==> config.mk <==
export PLATFORM = asap7
export DESIGN_NAME = stepper_phase_driver
export DESIGN_NICKNAME = d
export VERILOG_FILES = /design/src/rtl/stepper_phase_driver.sv
export SDC_FILE = /design/constraint.sdc
export NUM_CORES = 1
export LEC_CHECK = 0
export ABC_AREA = 1
export BUFFER_PORTS_ARGS = -buffer_cell BUFx4_ASAP7_75t_R
export CAP_MARGIN = 40
export CORE_ASPECT_RATIO = 1.4
export CORE_MARGIN = 0.5
export CORE_UTILIZATION = 40
export CORNER = BC
export CTS_BUF_LIST = BUFx8_ASAP7_75t_R
export DETAILED_ROUTE_END_ITERATION = 8
export PLACE_DENSITY = 0.57
export SLEW_MARGIN = 0
export SYNTH_ARGS = -nofsm -noshare
export SYNTH_HDL_FRONTEND = slang
export SYNTH_SLANG_ARGS = --single-unit
==> constraint.sdc <==
# times in ps, capacitances in fF
create_clock -name clk -period 400 [get_ports clk]
set_input_delay 20 -clock clk [delete_from_list [all_inputs] [get_ports clk]]
set_output_delay 20 -clock clk [all_outputs]
set_load 1 [all_outputs]
==> src/rtl/stepper_phase_driver.sv <==
// Converts step/dir pulses into four bipolar coil drives with half/full-step sequencing, position count and PWM hold.
// Latency: step first sampled high at edge k -> event after k+1, index/position at k+2, coil at k+3.
// No backpressure: every enabled step event is executed; events closer than MIN_STEP_CYCLES set a sticky fault.
module stepper_phase_driver #(
    parameter int unsigned IDLE_TIMEOUT_CYCLES = 5_000_000,
    parameter int unsigned HOLD_PWM_PERIOD     = 100,
    parameter int unsigned HOLD_PWM_DUTY       = 30,
    parameter int unsigned MIN_STEP_CYCLES     = 4
) (
    input  logic        clk,
    input  logic        reset,
    input  logic        step,
    input  logic        dir,
    input  logic        enable,
    input  logic        half_step,
    input  logic        pos_clear,
    input  logic        fault_clear,
    output logic [3:0]  coil,
    output logic [31:0] position,
    output logic        idle,
    output logic        fault
);

    localparam int IDLE_W = $clog2(IDLE_TIMEOUT_CYCLES + 1);
    localparam int PWM_W  = $clog2(HOLD_PWM_PERIOD);
    localparam int GAP_W  = (MIN_STEP_CYCLES < 1) ? 1 : $clog2(MIN_STEP_CYCLES + 1);

    localparam logic [IDLE_W-1:0] IDLE_MAX = IDLE_W'(IDLE_TIMEOUT_CYCLES);
    localparam logic [PWM_W-1:0]  PWM_LAST = PWM_W'(HOLD_PWM_PERIOD - 1);
    localparam logic [PWM_W:0]    PWM_DUTY = (PWM_W + 1)'(HOLD_PWM_DUTY);
    localparam logic [GAP_W-1:0]  GAP_MAX  = GAP_W'(MIN_STEP_CYCLES);
    // Gap value loaded on an event: one cycle has elapsed by the time the counter is next read.
    localparam logic [GAP_W-1:0]  GAP_ONE  = (MIN_STEP_CYCLES >= 1) ? GAP_W'(1) : '0;

    logic              step_s1_q, step_s1_d;
    logic              step_s2_q, step_s2_d;
    logic              step_s2_dly_q, step_s2_dly_d;
    logic              dir_s1_q, dir_s1_d;
    logic              dir_s2_q, dir_s2_d;
    logic [2:0]        phase_q, phase_d;
    logic [31:0]       position_q, position_d;
    logic [IDLE_W-1:0] idle_cnt_q, idle_cnt_d;
    logic              idle_q, idle_d;
    logic [PWM_W-1:0]  pwm_cnt_q, pwm_cnt_d;
    logic [GAP_W-1:0]  gap_q, gap_d;
    logic              fault_q, fault_d;
    logic [3:0]        coil_q, coil_d;

    logic              step_evt;
    logic              too_fast;
    logic              pwm_on;
    logic [2:0]        phase_inc;
    logic [3:0]        pattern;

    // Two-flop synchronisers for step and dir, plus the delayed step copy for edge detection
    always_comb begin
        step_s1_d     = step;
        step_s2_d     = step_s1_q;
        step_s2_dly_d = step_s2_q;
        dir_s1_d      = dir;
        dir_s2_d      = dir_s1_q;
        step_evt      = step_s2_q & ~step_s2_dly_q & enable;
    end

    // Phase index: half-step moves by one; full-step moves by two from odd states, by one from even to snap onto them
    always_comb begin
        phase_inc = (half_step || !phase_q[0]) ? 3'd1 : 3'd2;
        phase_d   = phase_q;
        if (step_evt) begin
            phase_d = dir_s2_q ? (phase_q + phase_inc) : (phase_q - phase_inc);
        end
    end

    // Signed position count, wrapping freely; clear overrides a coincident step
    always_comb begin
        position_d = position_q;
        if (pos_clear) begin
            position_d = '0;
        end else if (step_evt) begin
            position_d = dir_s2_q ? (position_q + 32'd1) : (position_q - 32'd1);
        end
    end

    // Idle timeout: saturating counter cleared by any event; idle follows the counter reaching the limit
    always_comb begin
        if (step_evt) begin
            idle_cnt_d = '0;
        end else if (idle_cnt_q == IDLE_MAX) begin
            idle_cnt_d = idle_cnt_q;
        end else begin
            idle_cnt_d = idle_cnt_q + IDLE_W'(1);
        end
        idle_d = (idle_cnt_d == IDLE_MAX);
    end

    // Free-running hold PWM counter
    always_comb begin
        pwm_cnt_d = (pwm_cnt_q == PWM_LAST) ? '0 : (pwm_cnt_q + PWM_W'(1));
        pwm_on    = ({1'b0, pwm_cnt_q} < PWM_DUTY);
    end

    // Step spacing monitor: sticky fault, where a new violation beats a coincident clear
    always_comb begin
        too_fast = step_evt && (gap_q < GAP_MAX);
        if (step_evt) begin
            gap_d = GAP_ONE;
        end else if (gap_q < GAP_MAX) begin
            gap_d = gap_q + GAP_W'(1);
        end else begin
            gap_d = gap_q;
        end
        fault_d = fault_q;
        if (fault_clear) begin
            fault_d = 1'b0;
        end
        if (too_fast) begin
            fault_d = 1'b1;
        end
    end

    // Coil pattern lookup ({A+,A-,B+,B-}) and drive gating by enable and hold PWM
    always_comb begin
        case (phase_q)
            3'd0:    pattern = 4'b1000;
            3'd1:    pattern = 4'b1010;
            3'd2:    pattern = 4'b0010;
            3'd3:    pattern = 4'b0110;
            3'd4:    pattern = 4'b0100;
            3'd5:    pattern = 4'b0101;
            3'd6:    pattern = 4'b0001;
            default: pattern = 4'b1001;
        endcase
        if (!enable) begin
            coil_d = 4'b0000;
        end else if (idle_q) begin
            coil_d = pattern & {4{pwm_on}};
        end else begin
            coil_d = pattern;
        end
    end

    // State registers with synchronous active-low reset
    always_ff @(posedge clk) begin
        if (!reset) begin
            step_s1_q     <= 1'b0;
            step_s2_q     <= 1'b0;
            step_s2_dly_q <= 1'b0;
            dir_s1_q      <= 1'b0;
            dir_s2_q      <= 1'b0;
            phase_q       <= 3'd0;
            position_q    <= '0;
            idle_cnt_q    <= '0;
            idle_q        <= 1'b0;
            pwm_cnt_q     <= '0;
            gap_q         <= GAP_MAX;
            fault_q       <= 1'b0;
            coil_q        <= 4'b0000;
        end else begin
            step_s1_q     <= step_s1_d;
            step_s2_q     <= step_s2_d;
            step_s2_dly_q <= step_s2_dly_d;
            dir_s1_q      <= dir_s1_d;
            dir_s2_q      <= dir_s2_d;
            phase_q       <= phase_d;
            position_q    <= position_d;
            idle_cnt_q    <= idle_cnt_d;
            idle_q        <= idle_d;
            pwm_cnt_q     <= pwm_cnt_d;
            gap_q         <= gap_d;
            fault_q       <= fault_d;
            coil_q        <= coil_d;
        end
    end

    assign coil     = coil_q;
    assign position = position_q;
    assign idle     = idle_q;
    assign fault    = fault_q;

endmodule
# Word level (Yosys, flattened, before mapping)
# Cells that the tools add are included.
[totals]
reg_bits = 79
in_bits = 8
out_inout_bits = 38
[classes]
addsub = 7
order_cmp = 2
n_eq_ne = 9
muxes = 11
bitwise = 5
reduce_logical = 10
[ops]
columns = ["operator", "n"]
rows = [
  ["$eq 23x23->1 const B", 2],
  ["$mux 23", 2],
  ["$add 32x1->32 const B", 1],
  ["$mux 32", 1],
  ["$sub 32x1->32 const B", 1],
  ["$pmux 4 s7", 1],
  ["$add 23x1->23 const B", 1],
  ["$eq 3x3->1 const B", 3],
  ["$mux 3", 3],
  ["$add 7x1->7 const B", 1],
  ["$eq 7x7->1 const B", 1],
  ["$lt 7x5->1 const B", 1],
  ["$eq 3x2->1 const B", 2],
  ["$reduce_or 2->1", 3],
  ["$and 4x4->4", 1],
  ["$mux 4", 1],
  ["$reduce_bool 2->1", 2],
  ["$add 3x1->3 const B", 1],
  ["$add 3x2->3", 1],
  ["$eq 3x1->1 const B", 1],
  ["$logic_not 3->1", 1],
  ["$lt 3x3->1 const B", 1],
  ["$sub 3x2->3", 1],
  ["$and 1x1->1", 2],
  ["other kinds (7)", 9],
]

# Logic depth before layout (Yosys ltp)
# Gate-level depths: netlist of the first run.
[logic_depth]
word_depth = 5
ltp_mapped = 14
ltp_nobuf = 12

# Worst setup path before layout of the first run
# No wires, ideal clock.
[synth_path]
path_kind = "reg2reg"
startpoint = "register dir_s2_q"
endpoint = "register position_q[20], in the netlist position[20]"
arrival_ps = 250.8
required_time_ps = 385.2
setup_slack_ps = 134.4
stages_incl_launch_ff = 15
n_path_buf = 2
synth_period_minus_slack_ps = 265.6
cell_sequence = "DFFHQNx1 BUFx6f INVx2 BUFx3 FAx1 INVx1 NOR2x1 AO21x1 AO21x1 NAND2x1 NAND2x1 NAND2x1 NAND2x1 XNOR2x1 AOI21x1"
[synth_via]
elab_chain_cells = 1
[synth_lines]
columns = ["item", "line_no", "rtl"]
rows = [
  ["start: declaration", "39", "logic dir_s2_q, dir_s2_d;"],
  ["start signal: assignment", "163", "dir_s2_q <= dir_s2_d;"],
  ["$mux 32", "80", "position_d = dir_s2_q ? (position_q + 32'd1) : (position_q - 32'd1);"],
  ["end signal: assignment", "165", "position_q <= position_d;"],
  ["end: declaration", "41", "logic [31:0] position_q, position_d;"],
]
# No other way between the ends.
# A chain may end at the register's enable or synchronous reset.

# Final worst setup path of the first run
[layout_path]
startpoint = "register dir_s2_q"
endpoint = "register position_q[30], in the netlist position[30]"
# The elaborated chain is that of the path after synthesis.

==> flow_metrics.env, run 1 <==
export IMPL_outcome="completed"
export IMPL_cts_inserted_buffers=9
export IMPL_worstMarginPinSlew_ps=144
export IMPL_synthCells=751
export IMPL_p_sw_share_pct=31.4
export IMPL_yosys_warnings=1
export IMPL_power_share_sequential_pct=42.6
export IMPL_hold_violations=0
export IMPL_cts_path_max_buffers=2
export IMPL_slowest_stage="BUFx3"
export IMPL_slew_violations=0
export IMPL_cts_htree_levels=3
export IMPL_fmax_mhz=3310
export IMPL_drive_above_1_share_pct=32.7
export IMPL_ant_nets=0
export IMPL_async_flop_share_pct=0
export IMPL_synthTopCellsByArea="DFFHQNx1, NOR2x1, OA21x2, AO21x1, XOR2x2"
export IMPL_gr_total_overflow=0
export IMPL_clk_latency_ps=43
export IMPL_syn_num_nets=761
export IMPL_nNetsFinal=802
export IMPL_die_area_sq_um=247
export IMPL_yosys_area_top_type="DFFHQNx1"
export IMPL_vias=6058
export IMPL_rsz0062_at_grt="no"
export IMPL_fp_coreArea_sq_um=214
export IMPL_worst_setup_path_end_kind="register"
export IMPL_max_slew_margin_pct=55.0
export IMPL_fin_setup_tns_ps=0
export IMPL_die_h_microns=18.4
export IMPL_clk_pin_slew_ps=15
export IMPL_pre_cts_ws_ps=106
export IMPL_synth_top_area_share_pct=26.6
export IMPL_clock_skew_ps=3.23
export IMPL_clkSinkCount=79
export IMPL_grt_max_degree=47
export IMPL_drc=0
export IMPL_grtUsageTotal_pct=8.86
export IMPL_grt_pass1_wl_microns=2800
export IMPL_rows=64
export IMPL_start_util_pct=40.5
export IMPL_drt_wirelength_per_cell_microns=1.88
export IMPL_fin_crit_sh_pct=75.6
export IMPL_synth_seq_cells=79
export IMPL_routed_wl_microns=1740
export IMPL_drtPass1Iterations=4
export IMPL_critPathMaxFanout=46
export IMPL_port_buffers=45
export IMPL_avgSynthCellArea_sq_um=0.115
export IMPL_synth_cell_types=35
export IMPL_setup_viol=0
export IMPL_crit_path_start_kind="register"
export IMPL_critPathKind="register to register"
export IMPL_min_period_ps=302
export IMPL_synth_common_cells="INVx1, NOR2x1, DFFHQNx1"
export IMPL_total_leakage_power_nw=66.7
export IMPL_io_pins=46
export IMPL_syn_area_sq_um=86.6
export IMPL_power_switching_mw=0.230
export IMPL_required_ps=433
export IMPL_grt_pass1_vias=6005
export IMPL_cts_resized=0
export IMPL_area_growth_synth_to_final_pct=10.9
export IMPL_cp_slowest_stage_delay_ps=54
export IMPL_clockPowerShare_pct=33.6
export IMPL_die_w_microns=13.4
export IMPL_ys_seq_area_share_pct=26.6
export IMPL_hold_path_class="input port to register"
export IMPL_clockRootBuffer="BUFx8"
export IMPL_synth_most_common_cell="INVx1"
export IMPL_maxCapViolations=0
export IMPL_drtIter0Drc=60
export IMPL_gp_congestion=0.531
export IMPL_powerDensity_nw_per_um2=7620
export IMPL_n_antenna_cell=0
export IMPL_irDropWorstVdd_mv=2.19
export IMPL_drt_vias_per_instance=6.55
export IMPL_path_cells="BUFx3, XOR2x2, NOR2x1, AND3x1, NOR2x1, OAI21x1, AND2x2, OAI21x1, NAND2x1, AOI21x1, AOI21x1"
export IMPL_synthFlopType="DFFHQNx1"
export IMPL_p_int_mw=0.501
export IMPL_worstPathArrival_ps=335
export IMPL_p_comb_share_pct=23.8
export IMPL_hpwl_microns=1340
export IMPL_fin_ws_ps=97.8
export IMPL_tritoncts="done"
what timing repair did:
item,CTS,global route
setup buffers,0,0
hold buffers,3,0
hold endpoints to repair,3,0
state kept, by name (all words and copies together) (netlist names), 3 cells and up:
signal / count
pwm_cnt_q: 7
gap_q: 3
coil: 4
phase_q: 3
position: 32
idle_cnt_q: 23
layer usage:
layer | GRT usage, % | routed length, microns | vias up | share of wire [%]
M3 | 20.4 | 970 | 178 | 56
M5 | 2.06 | 33 | 0 | 1.9
M2 | 18.2 | 653 | 3378 | 38
M7 | 0 | 0 | - | 0
M1 | - | - | 2468 | -
M4 | 1.76 | 83 | 34 | 4.8
M6 | 0 | 0 | 0 | 0
logic make-up (layout without fill, tap and decap cells):
group | after synthesis | count (layout) | share of synthesized area (%)
adder cells (fa/ha/maj) | 2 | 2 | 0.471
flip-flops | 79 | 79 | 26.6
XOR/XNOR | 63 | 63 | 11.7
AND/OR/NAND/NOR | 251 | 251 | 27.0
AO/OA/AOI/OAI | 212 | 212 | 25.4
buffers and inverters | 144 | 190 | 8.77
metrics by stage:
| stage | cell area (sq um) | hold slack [ps] | std cells | power [mW] | utilization [%] |
|---|---|---|---|---|---|
| after global routing | 96.0 | 4.35 | 925 | 0.752 | 44.9 |
| final | 96.0 | 5.33 | 925 | 0.731 | 44.9 |
| after global placement | 93.1 | 33.1 | 906 | 0.494 | 43.6 |
| after floorplan | 86.6 | 22.2 | 751 | 0.477 | - |
| after CTS | 96.0 | 4.99 | 925 | 0.737 | 44.9 |
| after detailed placement | 93.1 | 33.7 | 906 | 0.495 | 43.6 |
power groups by stage:
stage                     combinational [mW]  sequential, mW  clock (mW)
after floorplan                        0.157           0.320           0
final                                  0.174           0.312       0.246
after CTS                              0.174           0.312       0.250
after detailed placement               0.173           0.322           0
after global placement                 0.173           0.322           0
after global routing                   0.181           0.312       0.259
worst max-delay path, delay by kind of cell (launching register included):
kind / cells / cell delay (ps)
xor+xnor: 1 / 46
flops: 1 / 42
buf+inv: 1 / 54
simple gates: 5 / 81
compound gates: 4 / 50
worst paths after layout:
| path | depth (start not counted) | startpoint | end | slack (ps) |
|---|---|---|---|---|
| setup / recovery | 11 | dir_s2_q | position[30] | 98 |
| hold reg to reg | 1 | step_s1_q | step_s2_dly_d | 33 |
| setup reg to reg | 11 | dir_s2_q | position[30] | 98 |
| hold / removal | 3 | dir | dir_s1_q | 5 |
cell usage in the layout, fill, tap and decap left out, types with 2 or more instances in the layout:
cell type and n:
XOR2x2 34, XOR2x1 2, NAND2x1 57, NOR2x2 2
INVx3 2, AND4x1 5, AOI221x1 2, AOI21x1 39
OA21x2 68, NOR2x1 82, OA211x2 2, INVx1 118
FAx1 2, NAND3x1 10, AND3x1 27, DFFHQNx1 79
AO21x1 69, CKINVDCx5p33 2, OAI21x1 28, INVx2 2
BUFx8 9, XNOR2x2 25, OR3x1 2, INVx4 2
AO22x1 2, BUFx2 3, BUFx4 45, OR2x2 10
NOR3x1 5, AND2x2 46, BUFx3 6, OR4x1 2
XNOR2x1 2
area by class of cell:
class | count | area (sq um)
Clock buffer | 9 | 1.57
Clock inverter | 7 | 1.08
Fill cell | 1126 | 118
Inverter | 120 | 5.28
Multi-Input combinational cell | 528 | 56.0
Sequential cell | 79 | 23.0
Tap cell | 128 | 3.73
Timing Repair Buffer | 54 | 5.34
Note: power is estimated with default switching activity, not from simulation.
==> inputs of run 2 (changes only) <==
--- a/config.mk
+++ b/config.mk
@@ -14,7 +14,7 @@
 export CORNER = BC
 export CTS_BUF_LIST = BUFx8_ASAP7_75t_R
 export DETAILED_ROUTE_END_ITERATION = 8
-export PLACE_DENSITY = 0.57
+export PLACE_DENSITY = 0.59
 export SLEW_MARGIN = 0
 export SYNTH_ARGS = -nofsm -noshare
 export SYNTH_HDL_FRONTEND = slang
==> constraint.sdc (replaced) <==
# times in ps, capacitances in fF
create_clock -name clk -period 270 [get_ports clk]
set_input_delay 13.5 -clock clk [delete_from_list [all_inputs] [get_ports clk]]
set_output_delay 13.5 -clock clk [all_outputs]
set_load 1 [all_outputs]
==> run 2 against run 1 <==
Net effect: register-to-register slack got worse by 84 ps; global-route usage about the same; final cell count increased by 0.97%; cell area increased by 0.67%.
==> flow_metrics.env, run 2 (synthesized netlist as in run 1, its figures left out) <==
export IMPL_p_sw_share_pct=30.9
export IMPL_drt_wirelength_per_cell_microns=1.87
export IMPL_drt_vias_per_instance=6.53
export IMPL_grt_pass1_wl_microns=2830
export IMPL_drc=0
export IMPL_layout_common_cells="INVx1, NOR2x1, DFFHQNx1, AO21x1, OA21x2"
export IMPL_worstMarginPinSlew_ps=81.4
export IMPL_cts_inserted_buffers=9
export IMPL_gp_congestion=0.573
export IMPL_ant_nets=0
export IMPL_power_share_sequential_pct=42.8
export IMPL_crit_end="position[27]"
export IMPL_drtIter0Drc=92
export IMPL_layout_commonest_cell="INVx1"
export IMPL_critPathKind="register to register"
export IMPL_hold_violations=0
export IMPL_irDropWorstVdd_mv=3.03
export IMPL_p_int_mw=0.743
export IMPL_start_util_pct=40.5
export IMPL_routed_wl_microns=1750
export IMPL_vias=6099
export IMPL_slew_violations=0
export IMPL_clockRootBuffer="BUFx8"
export IMPL_critPathMaxFanout=13
export IMPL_rsz0062_at_grt="no"
export IMPL_die_h_microns=18.4
export IMPL_worst_setup_path_end_kind="register"
export IMPL_worstPathArrival_ps=288
export IMPL_fin_crit_sh_pct=94.9
export IMPL_max_slew_margin_pct=74.6
export IMPL_die_area_sq_um=247
export IMPL_total_leakage_power_nw=67.9
export IMPL_r2r_end="position[27]"
export IMPL_clockPowerShare_pct=32.7
export IMPL_cts_path_max_buffers=2
export IMPL_clkSinkCount=79
export IMPL_clock_skew_ps=2.96
export IMPL_clk_pin_slew_ps=14
export IMPL_grt_max_degree=32
export IMPL_nNetsFinal=812
export IMPL_hold_depth=3
export IMPL_grt_pass1_vias=6077
export IMPL_min_period_ps=256
export IMPL_ff2ff_path_depth=11
export IMPL_path_cells="BUFx3, XNOR2x2, INVx1, NOR2x1, INVx1, OAI21x1, AO21x1, AOI21x1, OA21x2, XNOR2x2, AOI21x1"
export IMPL_crit_start="dir_s2_q"
export IMPL_crit_path_start_kind="register"
export IMPL_drtPass1Iterations=4
export IMPL_n_antenna_cell=0
export IMPL_maxCapViolations=0
export IMPL_area_growth_synth_to_final_pct=11.6
export IMPL_r2r_setup_slack_ps=14
export IMPL_cp_slowest_stage_delay_ps=50
export IMPL_r2r_start="dir_s2_q"
export IMPL_tritoncts="done"
export IMPL_io_pins=46
export IMPL_drive_above_1_share_pct=33.5
export IMPL_rows=64
export IMPL_power_switching_mw=0.333
export IMPL_required_ps=302
export IMPL_setup_viol=0
export IMPL_final_util_pct=45.2
export IMPL_grtUsageTotal_pct=8.88
export IMPL_fp_coreArea_sq_um=214
export IMPL_gr_total_overflow=0
export IMPL_port_buffers=45
export IMPL_hold_path_class="input port to register"
export IMPL_fmax_mhz=3900
export IMPL_slowest_stage="DFFHQNx1"
export IMPL_cts_htree_levels=3
export IMPL_fin_setup_tns_ps=0
export IMPL_outcome="completed"
export IMPL_powerDensity_nw_per_um2=11100
export IMPL_p_comb_share_pct=24.5
export IMPL_hpwl_microns=1390
export IMPL_clk_latency_ps=43
export IMPL_largest_reg_flops=32
export IMPL_die_w_microns=13.4
## run 2: routing by layer
metal | global-route usage (%) | share of wire [%] | wire (microns) | up-vias
M7 | 0 | 0 | 0 | -
M6 | 0 | 0 | 0 | 0
M5 | 2.68 | 3.0 | 53 | 0
M4 | 2.01 | 5.2 | 91 | 57
M3 | 20.4 | 56 | 973 | 226
M2 | 17.5 | 36 | 628 | 3328
M1 | - | - | - | 2488
## run 2: worst max-delay path: cells and delay by family (launching register included)
family / cells / cell delay (ps)
compound gates: 5 / 70
xor+xnor: 2 / 58
simple gates: 1 / 10
buf+inv: 3 / 50
flops: 1 / 50
## run 2: how the worst min path moves through the flow
stage	startpoint	to	slack, ps
floorplan	dir	dir_s1_q	16
global placement	step	step_s1_q	33
detailed placement	step	step_s1_q	33
CTS	reset	gap_q[2]	3
global route	reset	gap_q[2]	3
finish	reset	gap_q[2]	3
## run 2: final cells by class
cell class	instances	area (sq um)
clock inverters	6	0.758
multi-input cells	528	56.0
well taps	128	3.73
repair buffers	64	6.30
inverters	120	5.28
flip-flops and latches	79	23.0
fillers	1099	117
clock buffers	9	1.57
## run 2: power by group through the flow
stage / Combinational [mW] / Sequential [mW] / Clock (mW)
after global routing: 0.274 / 0.460 / 0.370
final: 0.263 / 0.460 / 0.352
after global placement: 0.260 / 0.475 / 0
after CTS: 0.264 / 0.460 / 0.357
after floorplan: 0.232 / 0.474 / 0
after detailed placement: 0.261 / 0.475 / 0
## run 2: stage by stage
stage                     power (mW)  hold WS, ps  cell area [sq um]  setup slack, ps  instances
final                           1.08         2.71               96.6             13.9        934
after global routing            1.10         3.46               96.6             6.55        934
after CTS                       1.08         3.01               96.6             16.5        934
after detailed placement       0.736         33.3               93.9             11.5        914
after global placement         0.735         33.4               93.9             14.2        914
after floorplan                0.706         15.7               86.6             4.41        751
## run 2: repair_timing
action,in CTS,in global routing
endpoints found under the hold margin,3,0
setup buffers,0,0
endpoints found under the setup margin,0,0
hold buffers,5,0
gates resized for setup,0,0
==> inputs of run 3 (changes only) <==
--- a/config.mk
+++ b/config.mk
@@ -10,11 +10,11 @@
 export CAP_MARGIN = 40
 export CORE_ASPECT_RATIO = 1.4
 export CORE_MARGIN = 0.5
-export CORE_UTILIZATION = 40
+export CORE_UTILIZATION = 50
 export CORNER = BC
 export CTS_BUF_LIST = BUFx8_ASAP7_75t_R
 export DETAILED_ROUTE_END_ITERATION = 8
-export PLACE_DENSITY = 0.59
+export PLACE_DENSITY = 0.68
 export SLEW_MARGIN = 0
 export SYNTH_ARGS = -nofsm -noshare
 export SYNTH_HDL_FRONTEND = slang
==> constraint.sdc (replaced) <==
# times in ps, capacitances in fF
create_clock -name clk -period 300 [get_ports clk]
set_input_delay 15 -clock clk [delete_from_list [all_inputs] [get_ports clk]]
set_output_delay 15 -clock clk [all_outputs]
set_load 1 [all_outputs]
==> run 3 against run 2 <==
Net effect: clock skew rose by 0.83 ps; fmax decreased by 3.8%; worst hold slack improved by 3.0 ps; clock power about the same; sequential power is 9.6% lower; combinational power is 11% lower; final cell count is 1.7% lower; wire length fell by 6.6%; sequential share of layout area decreased by 0.17 points; non-clock buffer count shrank 3; via count shrank 0.74%.
==> flow_metrics.env, run 3 (synthesized netlist as in run 1, its figures left out) <==
export IMPL_outcome="completed"
export IMPL_critPathKind="register to register"
export IMPL_slowest_stage="DFFHQNx1"
export IMPL_vias=6054
export IMPL_setup_viol=0
export IMPL_irDropWorstVdd_mv=7.51
export IMPL_total_power_mw=1.00
export IMPL_p_comb_share_pct=23.4
export IMPL_powerDensity_nw_per_um2=10300
export IMPL_clockRootBuffer="BUFx8"
export IMPL_stdcell_area_sq_um=97.3
export IMPL_final_util_pct=57.1
export IMPL_crit_buf_inv=2
export IMPL_maxCapViolations=0
export IMPL_largest_reg_flops=32
export IMPL_power_switching_mw=0.324
export IMPL_drtPass1Iterations=4
export IMPL_nNetsFinal=809
export IMPL_drt_vias_per_instance=6.59
export IMPL_grt_use_m2_pct=19.6
export IMPL_layout_common_cells="INVx1, NOR2x1, DFFHQNx1, AO21x1, OA21x2"
export IMPL_cp_slowest_stage_delay_ps=68
export IMPL_ff2ff_path_depth=10
export IMPL_grt_pass1_vias=6075
export IMPL_drc=0
export IMPL_slew_violations=0
export IMPL_grt_pass1_wl_microns=2710
export IMPL_clk_pin_slew_ps=15
export IMPL_gr_total_overflow=0
export IMPL_fin_crit_sh_pct=88.7
export IMPL_worstPathArrival_ps=298
export IMPL_required_ps=332
export IMPL_worst_setup_path_end_kind="register"
export IMPL_crit_cells=10
export IMPL_drive_above_1_share_pct=33.3
export IMPL_p_int_mw=0.677
export IMPL_placed_cell_area_sq_um=93.5
export IMPL_clockPowerShare_pct=35.1
export IMPL_rows=57
export IMPL_drtIter0Drc=86
export IMPL_hpwl_microns=1280
export IMPL_die_h_microns=16.6
export IMPL_port_buffers=45
export IMPL_cts_inserted_buffers=9
export IMPL_p_sw_share_pct=32.3
export IMPL_total_leakage_power_nw=68.3
export IMPL_clkSinkCount=79
export IMPL_grt_use_m4_pct=1.97
export IMPL_grtUsagem3_pct=24.6
export IMPL_worstMarginPinSlew_ps=112
export IMPL_hold_depth=3
export IMPL_path_cells="BUFx6f, XNOR2x2, INVx1, NOR2x1, AO21x1, AO21x1, AOI21x1, OA21x2, XNOR2x2, AOI21x1"
export IMPL_io_pins=46
export IMPL_tritoncts="done"
export IMPL_hold_violations=0
export IMPL_area_growth_synth_to_final_pct=12.4
export IMPL_gp_congestion=0.527
export IMPL_max_slew_margin_pct=65.1
export IMPL_power_share_sequential_pct=41.5
export IMPL_die_area_sq_um=201
export IMPL_grtUsageTotal_pct=10.2
export IMPL_fp_coreArea_sq_um=170
export IMPL_grt_max_degree=44
export IMPL_fin_setup_tns_ps=0
export IMPL_start_util_pct=50.8
export IMPL_cts_htree_levels=3
export IMPL_grt_busiest_layer="M3"
export IMPL_layout_commonest_cell="INVx1"
export IMPL_hold_path_class="input port to register"
export IMPL_min_period_ps=266
export IMPL_clock_skew_ps=3.79
export IMPL_n_antenna_cell=0
export IMPL_crit_family="compound AO/OA/AOI/OAI gates"
export IMPL_fmax_mhz=3760
export IMPL_rsz0062_at_grt="no"
export IMPL_routed_wl_microns=1630
export IMPL_die_w_microns=12.1
export IMPL_clk_latency_ps=43
export IMPL_drt_wirelength_per_cell_microns=1.78
export IMPL_cts_path_max_buffers=2
export IMPL_ant_nets=0
export IMPL_crit_path_start_kind="register"
export IMPL_whs_ps=5.71
export IMPL_critPathMaxFanout=8
## run 3: worst paths after layout
kind	start	end	slack, ps
worst max-delay path	dir_s2_q	position[27]	34
worst min-delay path	reset	gap_q[2]	6
worst max register to register	dir_s2_q	position[27]	34
worst min register to register	step_s1_q	step_s2_dly_d	34
## run 3: layout make-up
cell class	count	area, sq um
Fill cell	914	73.0
Tap cell	114	3.32
Timing Repair Buffer	61	6.27
Inverter	120	5.28
Clock inverter	7	1.90
Sequential cell	79	23.0
Clock buffer	9	1.57
Multi-Input combinational cell	528	56.0
## run 3: timing repair
item | 4_1_cts | 5_1_grt
endpoints found under the hold margin | 3 | 0
gates resized for setup | 0 | 0
setup buffers | 0 | 0
hold buffers | 5 | 0
## run 3: routing by layer
layer,vias to the layer above,wire [microns]
M4,44,65
M7,-,0
M2,3337,578
M6,0,0
M5,0,41
M1,2483,-
M3,190,945
## run 3: stage by stage
step,worst slack (ps),std cells
floorplan,34.4,751
global placement,37.1,897
detailed placement,33.6,897
CTS,34.5,918
global route,25.2,918
finish,33.8,918
## run 3: power by group through the flow
| stage | clock (mW) | combinational, mW | sequential [mW] |
|---|---|---|---|
| 2_1_floorplan | 0 | 0.209 | 0.427 |
| 3_3_place_gp | 0 | 0.230 | 0.429 |
| 3_5_place_dp | 0 | 0.232 | 0.430 |
| 4_1_cts | 0.357 | 0.234 | 0.416 |
| 5_1_grt | 0.370 | 0.244 | 0.416 |
| 6_report | 0.351 | 0.234 | 0.416 |
## run 3: tightest hold or removal path: stages
cell     delay (ps)
BUFx2            10
BUFx4            25
NAND2x1           8
